## config.mk

```make
export PLATFORM = ihp-sg13g2
export DESIGN_NAME = block_probe_flat
export DESIGN_NICKNAME = d
export VERILOG_FILES = /design/src/rtl/block_probe_pkg.sv /design/src/rtl/block_probe_if.sv /design/src/rtl/probe_valid_pipe.sv /design/src/rtl/block_probe.sv /design/src/flat_wrapper.sv
export SDC_FILE = /design/constraint.sdc
export NUM_CORES = 1
export LEC_CHECK = 0
export BUFFER_PORTS_ARGS = -buffer_cell sg13g2_buf_2
export CORE_MARGIN = 20
export CORE_UTILIZATION = 25
export DETAILED_ROUTE_END_ITERATION = 16
export GPL_ROUTABILITY_DRIVEN = 0
export PLACE_DENSITY_LB_ADDON = 0.3
export SYNTH_ARGS = -nofsm -noshare
export SYNTH_HDL_FRONTEND = slang
export SYNTH_HIERARCHICAL = 1
export SYNTH_SLANG_ARGS = --single-unit
export TNS_END_PERCENT = 50
```

## constraint.sdc

```tcl
create_clock -name clk -period 2.6 [get_ports clk]
set_input_delay 0 -clock clk [delete_from_list [all_inputs] [get_ports clk]]
set_output_delay 0 -clock clk [all_outputs]
set_load 0.05 [all_outputs]
```

## src/rtl/block_probe_pkg.sv

```systemverilog
// rtl/block_probe_pkg.sv - shared framebuffer constants, probe state encoding and address mapping
package block_probe_pkg;

    typedef enum logic [1:0] {
        ST_IDLE  = 2'd0,
        ST_ISSUE = 2'd1,
        ST_DRAIN = 2'd2,
        ST_DONE  = 2'd3
    } state_t;

    localparam int          FB_W   = 160;
    localparam int          FB_H   = 120;
    localparam int          ADDR_W = 15;
    localparam logic [2:0]  FB_BG  = 3'b000;

    // y*160 + x as two shifts and an add; also used by the VGA adapter wrapper
    function automatic logic [ADDR_W-1:0] fb_addr(input logic [8:0] x, input logic [7:0] y);
        logic [ADDR_W-1:0] yy;
        yy = {7'd0, y};
        return (yy << 7) + (yy << 5) + {6'd0, x};
    endfunction

endpackage

```

## src/rtl/block_probe_if.sv

```systemverilog
// rtl/block_probe_if.sv - framebuffer read port between the probe and the VGA adapter memory
interface block_probe_if;
    import block_probe_pkg::*;

    logic              rd_en;
    logic [ADDR_W-1:0] rd_addr;
    logic [2:0]        rd_data;

    modport master (output rd_en, output rd_addr, input rd_data);
    modport slave  (input rd_en, input rd_addr, output rd_data);

endinterface

```

## src/rtl/probe_valid_pipe.sv

```systemverilog
// rtl/probe_valid_pipe.sv - DEPTH-deep shift register tracking which read slots carry real data
module probe_valid_pipe #(
    parameter int DEPTH = 1
) (
    input  logic clk,
    input  logic resetn,
    input  logic in_valid,
    output logic out_valid
);

    logic [DEPTH-1:0] sr;

    generate
        if (DEPTH == 1) begin : g_one
            always_ff @(posedge clk) begin
                if (!resetn) sr <= '0;
                else         sr <= in_valid;
            end
        end else begin : g_many
            always_ff @(posedge clk) begin
                if (!resetn) sr <= '0;
                else         sr <= {sr[DEPTH-2:0], in_valid};
            end
        end
    endgenerate

    assign out_valid = sr[DEPTH-1];

endmodule

```

## src/rtl/block_probe.sv

```systemverilog
// rtl/block_probe.sv - reads a BLK_W x BLK_H framebuffer region back and reports non-background pixels
module block_probe
    import block_probe_pkg::*;
#(
    parameter int         BLK_W     = 2,
    parameter int         BLK_H     = 4,
    parameter int         SCR_W     = FB_W,
    parameter int         SCR_H     = FB_H,
    parameter int         MEM_LAT   = 1,
    parameter logic [2:0] BG_COLOUR = FB_BG
) (
    input  logic          clk,
    input  logic          resetn,
    input  logic          go,
    input  logic [7:0]    x_in,
    input  logic [6:0]    y_in,
    block_probe_if.master fb,
    output logic          busy,
    output logic          done,
    output logic          hit,
    output logic [3:0]    hit_count,
    output logic [2:0]    hit_colour
);

    localparam int         NPIX   = BLK_W * BLK_H;
    localparam logic [3:0] P_LAST = 4'(NPIX - 1);
    localparam int         D_W    = (MEM_LAT > 1) ? $clog2(MEM_LAT) : 1;
    localparam logic [D_W-1:0] D_LAST = D_W'(MEM_LAT - 1);

    state_t            state, state_next;
    logic [3:0]        p;
    logic [D_W-1:0]    d;
    logic [7:0]        x_org;
    logic [6:0]        y_org;
    logic [8:0]        px;
    logic [7:0]        py;
    logic              in_bounds;
    logic              issue;
    logic [ADDR_W-1:0] addr_calc;
    logic [ADDR_W-1:0] addr_q;
    logic              slot_valid;

    always_comb begin
        px        = {1'b0, x_org} + 9'(32'(p) % BLK_W);
        py        = {1'b0, y_org} + 8'(32'(p) / BLK_W);
        in_bounds = (px < 9'(SCR_W)) && (py < 8'(SCR_H));
        issue     = (state == ST_ISSUE) && in_bounds;
        addr_calc = (SCR_W == FB_W) ? fb_addr(px, py)
                                    : ADDR_W'(32'(py) * SCR_W + 32'(px));
    end

    // off-screen slots leave the address bus parked on the last real read
    assign fb.rd_en   = issue;
    assign fb.rd_addr = issue ? addr_calc : addr_q;
    assign busy       = (state != ST_IDLE);
    assign done       = (state == ST_DONE);

    always_comb begin
        state_next = state;
        case (state)
            ST_IDLE:  if (go) state_next = ST_ISSUE;
            ST_ISSUE: if (p == P_LAST) state_next = ST_DRAIN;
            ST_DRAIN: if (d == D_LAST) state_next = ST_DONE;
            ST_DONE:  state_next = ST_IDLE;
            default:  state_next = ST_IDLE;
        endcase
    end

    always_ff @(posedge clk) begin
        if (!resetn) state <= ST_IDLE;
        else         state <= state_next;
    end

    always_ff @(posedge clk) begin
        if (!resetn) begin
            p          <= '0;
            d          <= '0;
            x_org      <= '0;
            y_org      <= '0;
            addr_q     <= '0;
            hit        <= 1'b0;
            hit_count  <= '0;
            hit_colour <= '0;
        end else begin
            if (issue) addr_q <= addr_calc;

            case (state)
                ST_IDLE: begin
                    if (go) begin
                        x_org <= x_in;
                        y_org <= y_in;
                        p     <= '0;
                        d     <= '0;
                    end
                end
                ST_ISSUE: p <= (p == P_LAST) ? 4'd0 : p + 4'd1;
                ST_DRAIN: d <= (d == D_LAST) ? '0 : d + D_W'(1);
                default: ;
            endcase

            if (state == ST_IDLE && go) begin
                hit        <= 1'b0;
                hit_count  <= '0;
                hit_colour <= '0;
            end else if (slot_valid && fb.rd_data != BG_COLOUR) begin
                hit       <= 1'b1;
                hit_count <= hit_count + 4'd1;
                if (!hit) hit_colour <= fb.rd_data;
            end
        end
    end

    probe_valid_pipe #(
        .DEPTH (MEM_LAT)
    ) u_valid_pipe (
        .clk       (clk),
        .resetn    (resetn),
        .in_valid  (issue),
        .out_valid (slot_valid)
    );

endmodule

```

## src/flat_wrapper.sv

```systemverilog
// flat-port wrapper written by rule: the top's interface ports become plain ports
module block_probe_flat import block_probe_pkg::*;
#(
    parameter int         BLK_W     = 2,
    parameter int         BLK_H     = 4,
    parameter int         SCR_W     = FB_W,
    parameter int         SCR_H     = FB_H,
    parameter int         MEM_LAT   = 1,
    parameter logic [2:0] BG_COLOUR = FB_BG
)
  (clk, resetn, go, x_in, y_in, busy, done, hit, hit_count, hit_colour, fb_rd_en, fb_rd_addr, fb_rd_data);
  block_probe_if fb_i ();
  input  logic clk;
  input  logic resetn;
  input  logic go;
  input  logic [7:0] x_in;
  input  logic [6:0] y_in;
  output logic busy;
  output logic done;
  output logic hit;
  output logic [3:0] hit_count;
  output logic [2:0] hit_colour;
  output wire logic [$bits(fb_i.rd_en)-1:0] fb_rd_en;
  output wire logic [$bits(fb_i.rd_addr)-1:0] fb_rd_addr;
  input wire logic [$bits(fb_i.rd_data)-1:0] fb_rd_data;
  assign fb_rd_en = fb_i.rd_en;
  assign fb_rd_addr = fb_i.rd_addr;
  assign fb_i.rd_data = fb_rd_data;
  block_probe #(.BLK_W(BLK_W), .BLK_H(BLK_H), .SCR_W(SCR_W), .SCR_H(SCR_H), .MEM_LAT(MEM_LAT), .BG_COLOUR(BG_COLOUR)) u_core (.clk(clk), .resetn(resetn), .go(go), .x_in(x_in), .y_in(y_in), .fb(fb_i), .busy(busy), .done(done), .hit(hit), .hit_count(hit_count), .hit_colour(hit_colour));
endmodule
```

==> metrics.cfg, run 1 <==
[timing]
drv_fanout=0
whs_ns=0.0267
slew_headroom=0.835
fin_crit_ns=2.36
setup-violations-final=0
rsz0062_at_grt=yes
skew_ns=0.00269
finalMaxSlewViolations=0
final.setup.worst_slack_ns=0.238
worstMarginPinSlew_ns=0.414
fin_crit_sh=0.909
clock.fmax_mhz=423
hold_viol=0
fin_tns_setup_ns=0

[clocking]
clk_path_buf_depth=2
clk-insertion-delay-late_ns=0.18
cts_tree=built
clk_pin_slew_ns=0.03
root_buffer=buf_8
h-tree-depth=3
cts-buffers-inserted=9
clock_sinks=45

[synth]
synthSimpleGateAreaFrac=0.248
synth-seq-area-share=0.371
synth_area_leaders=dfrbpq_1 (37%), mux2_1 (6.1%), o21ai_1 (6.1%)
synth-xor-area-share=0.0757
synth_seq_cells=45
synth_area_leader_cell=dfrbpq_1
synth_comb_area_leader=simple AND/OR/NAND/NOR gates
yosysUniqueCellTypes=34
yosysWarnings=5
syn_avg_cell_area_um2=14.6
postSynthCellCount=406
synth_area_um2=5940
synth_compound_area_frac=0.168
post_synth_mux_area_share=0.0611
synth_top_area_frac=0.371

[global_routing]
grt_antenna_before_repair=0
grt_pass1_wl_um=18400
grt_use_total=0.0433
grt_max_degree=9
grt_pass1_vias=2905
grt.overflow.total=0

[route]
viasPerCell=5.72
vias=2893
drt_iter0_markers=76
drt_first_pass_iters=4
antenna_left=0
drc=0
routedWlPerCell_um=23.2
postRouteWirelength_um=11800

[finish]
final_cell_mix=buf_2 (46), dfrbpq_1 (45), tiehi (45)
drive_gt1_frac=0.132
finish.utilization=0.292
area_growth_pct=14.0
final_common_cell=buf_2
nets=526
num-fill-cells=1612
diodes=0

[critical_path]
cp-end-kind=primary output
crit_type=register to primary output
startpoint_type=register
cp_data_arrival_time_ns=2.36
critical_path.max_fanout=8
startpoint=u_core/y_org[1]
cp_data_required_time_ns=2.60
r2r_start=u_core/y_org[1]
r2r_slack_ns=0.42

[worst_hold_path]
hold_path.class=input pin to register
hp-start=resetn

[die]
die_h_um=194
rows=40
taps=0
dieArea_um2=37700
ioPinCount=47
start_util=0.256
core_um2=23200
die_w_um=194

[flow_run]
cap_violations=0

[placed_design]
place_ws_ns=0.390
dp_hpwl_um=9500
io_buffers=46

[power]
cellLeakagePower_nw=1050
ir_drop_mv=3.08
p_per_area_nw_per_um2=247

[status]
status=completed

cell usage after synthesis:
library cell / count
a21o_1: 13
a21oi_1: 17
a21oi_2: 4
a221oi_1: 11
a22oi_1: 9
and2_1: 36
and2_2: 2
and3_2: 1
and4_1: 1
buf_1: 19
buf_16: 1
buf_2: 2
buf_4: 5
buf_8: 4
dfrbpq_1: 45
inv_1: 13
mux2_1: 20
nand2_1: 38
nand2_2: 1
nand2b_1: 5
nand3_1: 15
nand4_1: 7
nor2_1: 33
nor2_2: 3
nor2b_1: 6
nor3_1: 11
nor4_1: 1
nor4_2: 1
o21ai_1: 40
or2_1: 5
or3_1: 4
tiehi: 2
xnor2_1: 20
xor2_1: 11
worst max-delay path: stages (launching register included):
cell and delay [ns]:
dfrbpq_1 0.27, xnor2_1 0.27, xnor2_1 0.21, or2_1 0.14, a221oi_1 0.24, nor2_2 0.18
nor2_2 0.09, o21ai_1 0.13, a221oi_1 0.23, mux2_1 0.23, nand2_1 0.04, buf_2 0.15
area by class of cell:
type / count / area, µm² / area share
clock buffers: 9 / 212 / 0.0313
clock inverters: 3 / 16.3 / 0.00241
inverters: 13 / 70.8 / 0.0104
tie cells: 45 / 327 / 0.0482
multi-input cells: 315 / 3290 / 0.485
flip-flops and latches: 45 / 2200 / 0.325
repair buffers: 76 / 662 / 0.0977
stage by stage:
stage,area [µm²],cells,total power [mW]
2_1_floorplan,6260,449,1.18
3_3_place_gp,6490,489,1.24
3_5_place_dp,6490,489,1.24
4_1_cts,6760,504,1.69
5_1_grt,6780,506,1.74
6_report,6780,506,1.67
per-layer routing:
metal | up-vias | routed length [µm] | global-route usage
Metal1 | 1580 | - | -
Metal2 | 1260 | 6350 | 0.111
Metal3 | 53 | 5070 | 0.0667
Metal4 | 0 | 346 | 0
Metal5 | - | 0 | 0
worst paths after layout:
check / to / cells after the start
worst min-delay path: u_core/addr_q[0] / 2
worst max register to register: u_core/addr_q[12] / 10
worst min register to register: u_core/hit_colour[1] / 2
worst max-delay path: fb_rd_addr[12] / 11
registers in the layout (all words and copies together), names as in the netlist:
signal and flops:
u_core/addr_q 15, u_core/x_org 8, u_core/y_org 7, u_core/hit_count 4, u_core/p 4, u_core/hit_colour 3, u_core/state 2, u_core/hit 1
u_core/u_valid_pipe/out_valid 1
cells by family (layout without fill, tap and decap cells):
group / Yosys count / in the layout
compound gates: 94 / 94
xor+xnor: 31 / 31
buf+inv: 44 / 101
flops: 45 / 45
mux: 20 / 20
other cells: 2 / 45
simple gates: 170 / 170
where the power goes:
group | switching [mW] | internal, mW
Clock | 0.184 | 0.258
Sequential | 0.0166 | 0.975
Combinational | 0.148 | 0.0911
what timing repair did:
action | 4_1_cts | 5_1_grt
resized for setup | 0 | 0
hold buffers | 3 | 0
endpoints found under the hold margin | 3 | 0
setup buffers | 0 | 2
endpoints found under the setup margin | 0 | 2
No activity file was read; power rests on OpenSTA's default activity.
==> run 2: changes to the inputs <==
--- a/config.mk
+++ b/config.mk
@@ -10,7 +10,6 @@
 export CORE_UTILIZATION = 25
 export DETAILED_ROUTE_END_ITERATION = 16
 export GPL_ROUTABILITY_DRIVEN = 0
-export PLACE_DENSITY_LB_ADDON = 0.3
 export SYNTH_ARGS = -nofsm -noshare
 export SYNTH_HDL_FRONTEND = slang
 export SYNTH_HIERARCHICAL = 1
==> run 2 against run 1 <==
  * Global-route usage is essentially flat
  * Routed wire length shrank 2.6%
  * Clock-buffer cell count is the same
  * Clock skew grew 0.0019 ns
  * Maximum frequency grew 0.22%
  * Power grew 0.26%
  * Final cell count is the same
  * Via count grew 1.5%
  * Critical path type unchanged
  * Highest routed layer unchanged
==> metrics.cfg, run 2 (synthesis results as in run 1) <==
[die]
taps=0
rows=40
die_w_um=194
dieArea_um2=37700
ioPinCount=47
die_h_um=194
core_um2=23200
start_util=0.256

[global_routing]
grt_antenna_before_repair=0
grt_pass1_wl_um=18200
grt_use_total=0.0428
grt.overflow.total=0
grt_pass1_vias=2904
grt_max_degree=9

[worst_hold_path]
worstHoldPathCells=3
min_to=u_core/state[0]
hold_path.class=input pin to register
hp-start=go

[clocking]
cts-buffers-inserted=9
h-tree-depth=3
clk_path_buf_depth=2
clock_sinks=45
clk-insertion-delay-late_ns=0.18
clk_pin_slew_ns=0.03
root_buffer=buf_8
cts_tree=built

[critical_path]
cpLargestDelayFamily=compound AO/OA/AOI/OAI gates
startpoint_type=register
rr_worst_depth=10
timing.rr.end=u_core/addr_q[11]
r2r_start=u_core/y_org[1]
critical_path.max_fanout=8
cp-end-kind=primary output
cp_data_arrival_time_ns=2.36
slowest_stage=a221oi_1
crit_chain=or2_1 > a221oi_1 > nor2_2 > xnor2_1 > xnor2_1 > a221oi_1 > o21ai_1 > nand4_1 > mux2_1 > nand2_1 > buf_2
crit_type=register to primary output
crit_buf_inv=1
cp_data_required_time_ns=2.60
r2r_slack_ns=0.43
max_stage_delay_ns=0.30

[finish]
final_cells=506
largest_reg_flops=15
top_regs=u_core/addr_q: 15 flops, u_core/x_org: 8 flops, u_core/y_org: 7 flops
final_common_cell=buf_2
nets=526
drive_gt1_frac=0.132
area_growth_pct=14.2
final_cell_mix=buf_2 (46), dfrbpq_1 (45), tiehi (45)
largest-register=u_core/addr_q
diodes=0

[placed_design]
place_inst=488
io_buffers=46
dp_hpwl_um=9140

[power]
finalPower_mw=1.68
cellLeakagePower_nw=1050
comb_power_share=0.142
ir_drop_mv=3.02
p_per_area_nw_per_um2=247
pwr-share-seq=0.591
p_int_mw=1.32
p_clk_frac=0.266
power_switching_share=0.210
p_sw_mw=0.352

[route]
drt_iter0_markers=122
antenna_left=0
drt_first_pass_iters=4
drc=0
viasPerCell=5.80
routedWlPerCell_um=22.7
postRouteWirelength_um=11500
vias=2936

[timing]
clock.fmax_mhz=424
fin_crit_ns=2.36
whs_ns=0.0501
hold_viol=0
fin_crit_sh=0.907
worstMarginPinSlew_ns=0.340
finalMaxSlewViolations=0
setup-violations-final=0
drv_fanout=0
slew_headroom=0.864
skew_ns=0.00462

[flow_run]
cap_violations=0

[status]
status=completed

==> run 2: stage by stage <==
stage                     worst slack [ns]   util  TNS (ns)  area [µm²]
final                                0.243  0.292         0        6790
after global routing               -0.0188  0.292   -0.0188        6790
after CTS                            0.197  0.292         0        6770
after detailed placement             0.429  0.279         0        6480
after global placement               0.484  0.279         0        6480
after floorplan                      0.406      -         0        6260
==> run 2: cell type report <==
type / count / area [µm²]
multi-input cells: 315 / 3290
clock buffers: 9 / 212
inverters: 13 / 70.8
repair buffers: 76 / 671
tie cells: 45 / 327
fillers: 1615 / 16400
flip-flops and latches: 45 / 2200
clock inverters: 3 / 16.3
==> run 2: per-layer routing <==
layer / GRT usage / wire, µm
Metal5: 0 / 0
Metal4: 0 / 279
Metal3: 0.0678 / 5010
Metal2: 0.108 / 6170
==> run 2: power by group through the flow <==
stage | Clock [mW] | Combinational [mW] | Sequential (mW)
2_1_floorplan | 0 | 0.186 | 0.995
4_1_cts | 0.466 | 0.239 | 0.992
6_report | 0.447 | 0.239 | 0.992
5_1_grt | 0.490 | 0.264 | 0.994
3_3_place_gp | 0 | 0.233 | 1.00
3_5_place_dp | 0 | 0.234 | 1.00
==> run 2: tightest hold or removal path, delay by kind of cell <==
family	cells	cell delay [ns]
AOI/OAI and AO/OA	2	0.12
buffers and inverters	1	0.07
==> run 2: what timing repair did <==
action                                  CTS  global route
endpoints found under the setup margin    0             1
hold endpoints to repair                  4             0
hold buffers                              4             0
resized for setup                         0             0
setup buffers                             0             2
==> run 2: worst max-delay path by stage <==
stage / from / endpoint / slack [ns] / depth (start not counted)
4_1_cts: u_core/y_org[1] / fb_rd_addr[11] / 0.20 / 11
3_5_place_dp: u_core/y_org[1] / fb_rd_addr[11] / 0.43 / 11
2_1_floorplan: u_core/y_org[0] / u_core/addr_q[10] / 0.41 / 13
5_1_grt: u_core/p[1] / fb_rd_addr[11] / -0.02 / 11
6_report: u_core/y_org[1] / fb_rd_addr[11] / 0.24 / 11
3_3_place_gp: u_core/y_org[1] / fb_rd_addr[12] / 0.48 / 12
==> run 3: changes to the inputs <==
--- a/config.mk
+++ b/config.mk
@@ -8,6 +8,7 @@
 export BUFFER_PORTS_ARGS = -buffer_cell sg13g2_buf_2
 export CORE_MARGIN = 20
 export CORE_UTILIZATION = 25
+export CTS_BUF_LIST = sg13g2_buf_4
 export DETAILED_ROUTE_END_ITERATION = 16
 export GPL_ROUTABILITY_DRIVEN = 0
 export SYNTH_ARGS = -nofsm -noshare
==> run 3 against run 2 <==
  * Register-to-register slack hardly changed
  * Combinational power grew 3%
  * Sequential share of layout area down 0.56 points
  * Sequential cell count unchanged
  * Power fell by 8.4%
  * Routed wire length is 1.7% higher
  * Setup slack lost 0.044 ns
  * Global-route usage about the same
==> metrics.cfg, run 3 (synthesis results as in run 1) <==
[timing]
hold_viol=0
fin_crit_sh=0.924
whs_ns=0.0230
clock.fmax_mhz=416
setup-violations-final=0
skew_ns=0.0106
worstMarginPinSlew_ns=0.341
finalMaxSlewViolations=0
drv_fanout=0
slew_headroom=0.864
fin_crit_ns=2.40

[die]
ioPinCount=47
rows=40
start_util=0.256
die_w_um=194
taps=0
dieArea_um2=37700
core_um2=23200
die_h_um=194

[power]
cellLeakagePower_nw=1040
comb_power_share=0.161
finalPower_mw=1.54
p_sw_mw=0.335
p_int_mw=1.20
p_clk_frac=0.196
pwr-share-seq=0.643
power_switching_share=0.218
p_per_area_nw_per_um2=222
ir_drop_mv=2.05

[global_routing]
grt_pass1_wl_um=18300
grt_antenna_before_repair=0
use_metal2=0.108
use_metal3=0.0684
grt.overflow.total=0
grt_max_degree=9
grt_pass1_vias=2915
grt_use_total=0.0431
top_usage_layer=Metal2
grt_util_metal4=0

[critical_path]
crit_buf_inv=1
slowest_stage=a221oi_1
cp-end-kind=primary output
r2r_slack_ns=0.43
crit_type=register to primary output
rr_worst_depth=12
startpoint=u_core/y_org[1]
r2r_start=u_core/y_org[1]
startpoint_type=register
crit_chain=or2_1 > a221oi_1 > nor2_2 > xnor2_1 > xnor2_1 > a221oi_1 > o21ai_1 > nand4_1 > mux2_1 > nand2_1 > buf_2
cp_data_arrival_time_ns=2.40
timing.rr.end=u_core/addr_q[14]
cp_data_required_time_ns=2.60
critical_path.max_fanout=8
cpLargestDelayFamily=compound AO/OA/AOI/OAI gates
max_stage_delay_ns=0.29

[clocking]
clk_path_buf_depth=2
clk-insertion-delay-late_ns=0.24
clock_sinks=45
post_cts_resized=0
cts-buffers-inserted=9
clk_pin_slew_ns=0.05
cts_tree=built
h-tree-depth=3
root_buffer=buf_4

[route]
antenna_left=0
drt_iter0_markers=136
postRouteWirelength_um=11700
drt_first_pass_iters=4
vias=3029
routedWlPerCell_um=22.2
drc=0
viasPerCell=5.77

[worst_hold_path]
hp-start=x_in[5]
worstHoldPathCells=3
min_to=u_core/x_org[5]
hold_path.class=input pin to register

[finish]
final_common_cell=buf_2
largest_reg_flops=15
diodes=0
num-fill-cells=1616
nets=545
area_growth_pct=16.2
top_regs=u_core/addr_q: 15 flops, u_core/x_org: 8 flops, u_core/y_org: 7 flops
finish.utilization=0.297
drive_gt1_frac=0.128
largest-register=u_core/addr_q
final_cell_mix=buf_2 (46), dfrbpq_1 (45), tiehi (45)

[flow_run]
cap_violations=0

[placed_design]
dp_hpwl_um=9140
io_buffers=46

[status]
status=completed

-- run 3: cell count changes in the layout (fill, tap and decap cells not counted), sizes merged --
| cell | previous run | this run |
|---|---|---|
| buf | 81 | 93 |
| dlygate4sd3 | 4 | 11 |
-- run 3: what timing repair did --
item / in CTS / in global routing
setup buffers: 0 / 14
hold endpoints to repair: 7 / 4
setup endpoints to repair: 0 / 2
hold buffers: 7 / 4
-- run 3: how the worst max path moves through the flow --
| stage | cells past startpoint | endpoint | slack (ns) |
|---|---|---|---|
| after floorplan | 13 | u_core/addr_q[10] | 0.41 |
| after global placement | 12 | fb_rd_addr[12] | 0.48 |
| after detailed placement | 11 | fb_rd_addr[11] | 0.43 |
| after CTS | 11 | fb_rd_addr[11] | 0.12 |
| after global routing | 11 | fb_rd_addr[11] | -0.02 |
| final | 11 | fb_rd_addr[11] | 0.20 |
-- run 3: worst min-delay path, cell delays in order --
cell    delay, ns
buf_2        0.06
mux2_1       0.10
and2_1       0.07
-- run 3: final cells by class --
class / instances / area [µm²] / area share
multi-input cells: 315 / 3290 / 0.476
repair buffers: 95 / 873 / 0.126
tie cells: 45 / 327 / 0.0473
flip-flops and latches: 45 / 2200 / 0.319
clock inverters: 3 / 16.3 / 0.00236
inverters: 13 / 70.8 / 0.0102
clock buffers: 9 / 131 / 0.0189
-- run 3: stage by stage --
step	std cells	worst slack, ns	cell area, µm²	TNS, ns
floorplan	449	0.406	6260	0
global placement	488	0.484	6480	0
detailed placement	488	0.429	6480	0
CTS	507	0.119	6740	0
global route	525	-0.0240	6910	-0.0266
finish	525	0.199	6910	0
-- run 3: power groups by stage --
stage / sequential (mW) / clock, mW / combinational (mW)
detailed placement: 1.00 / 0 / 0.234
global placement: 1.00 / 0 / 0.233
global route: 0.989 / 0.343 / 0.274
finish: 0.987 / 0.301 / 0.247
CTS: 0.987 / 0.318 / 0.242
floorplan: 0.995 / 0 / 0.186
-- run 3: layer usage --
| metal | part of all wire | wire, µm |
|---|---|---|
| Metal2 | 0.53 | 6180 |
| Metal3 | 0.43 | 5020 |
| Metal5 | 0 | 0 |
| Metal4 | 0.039 | 449 |
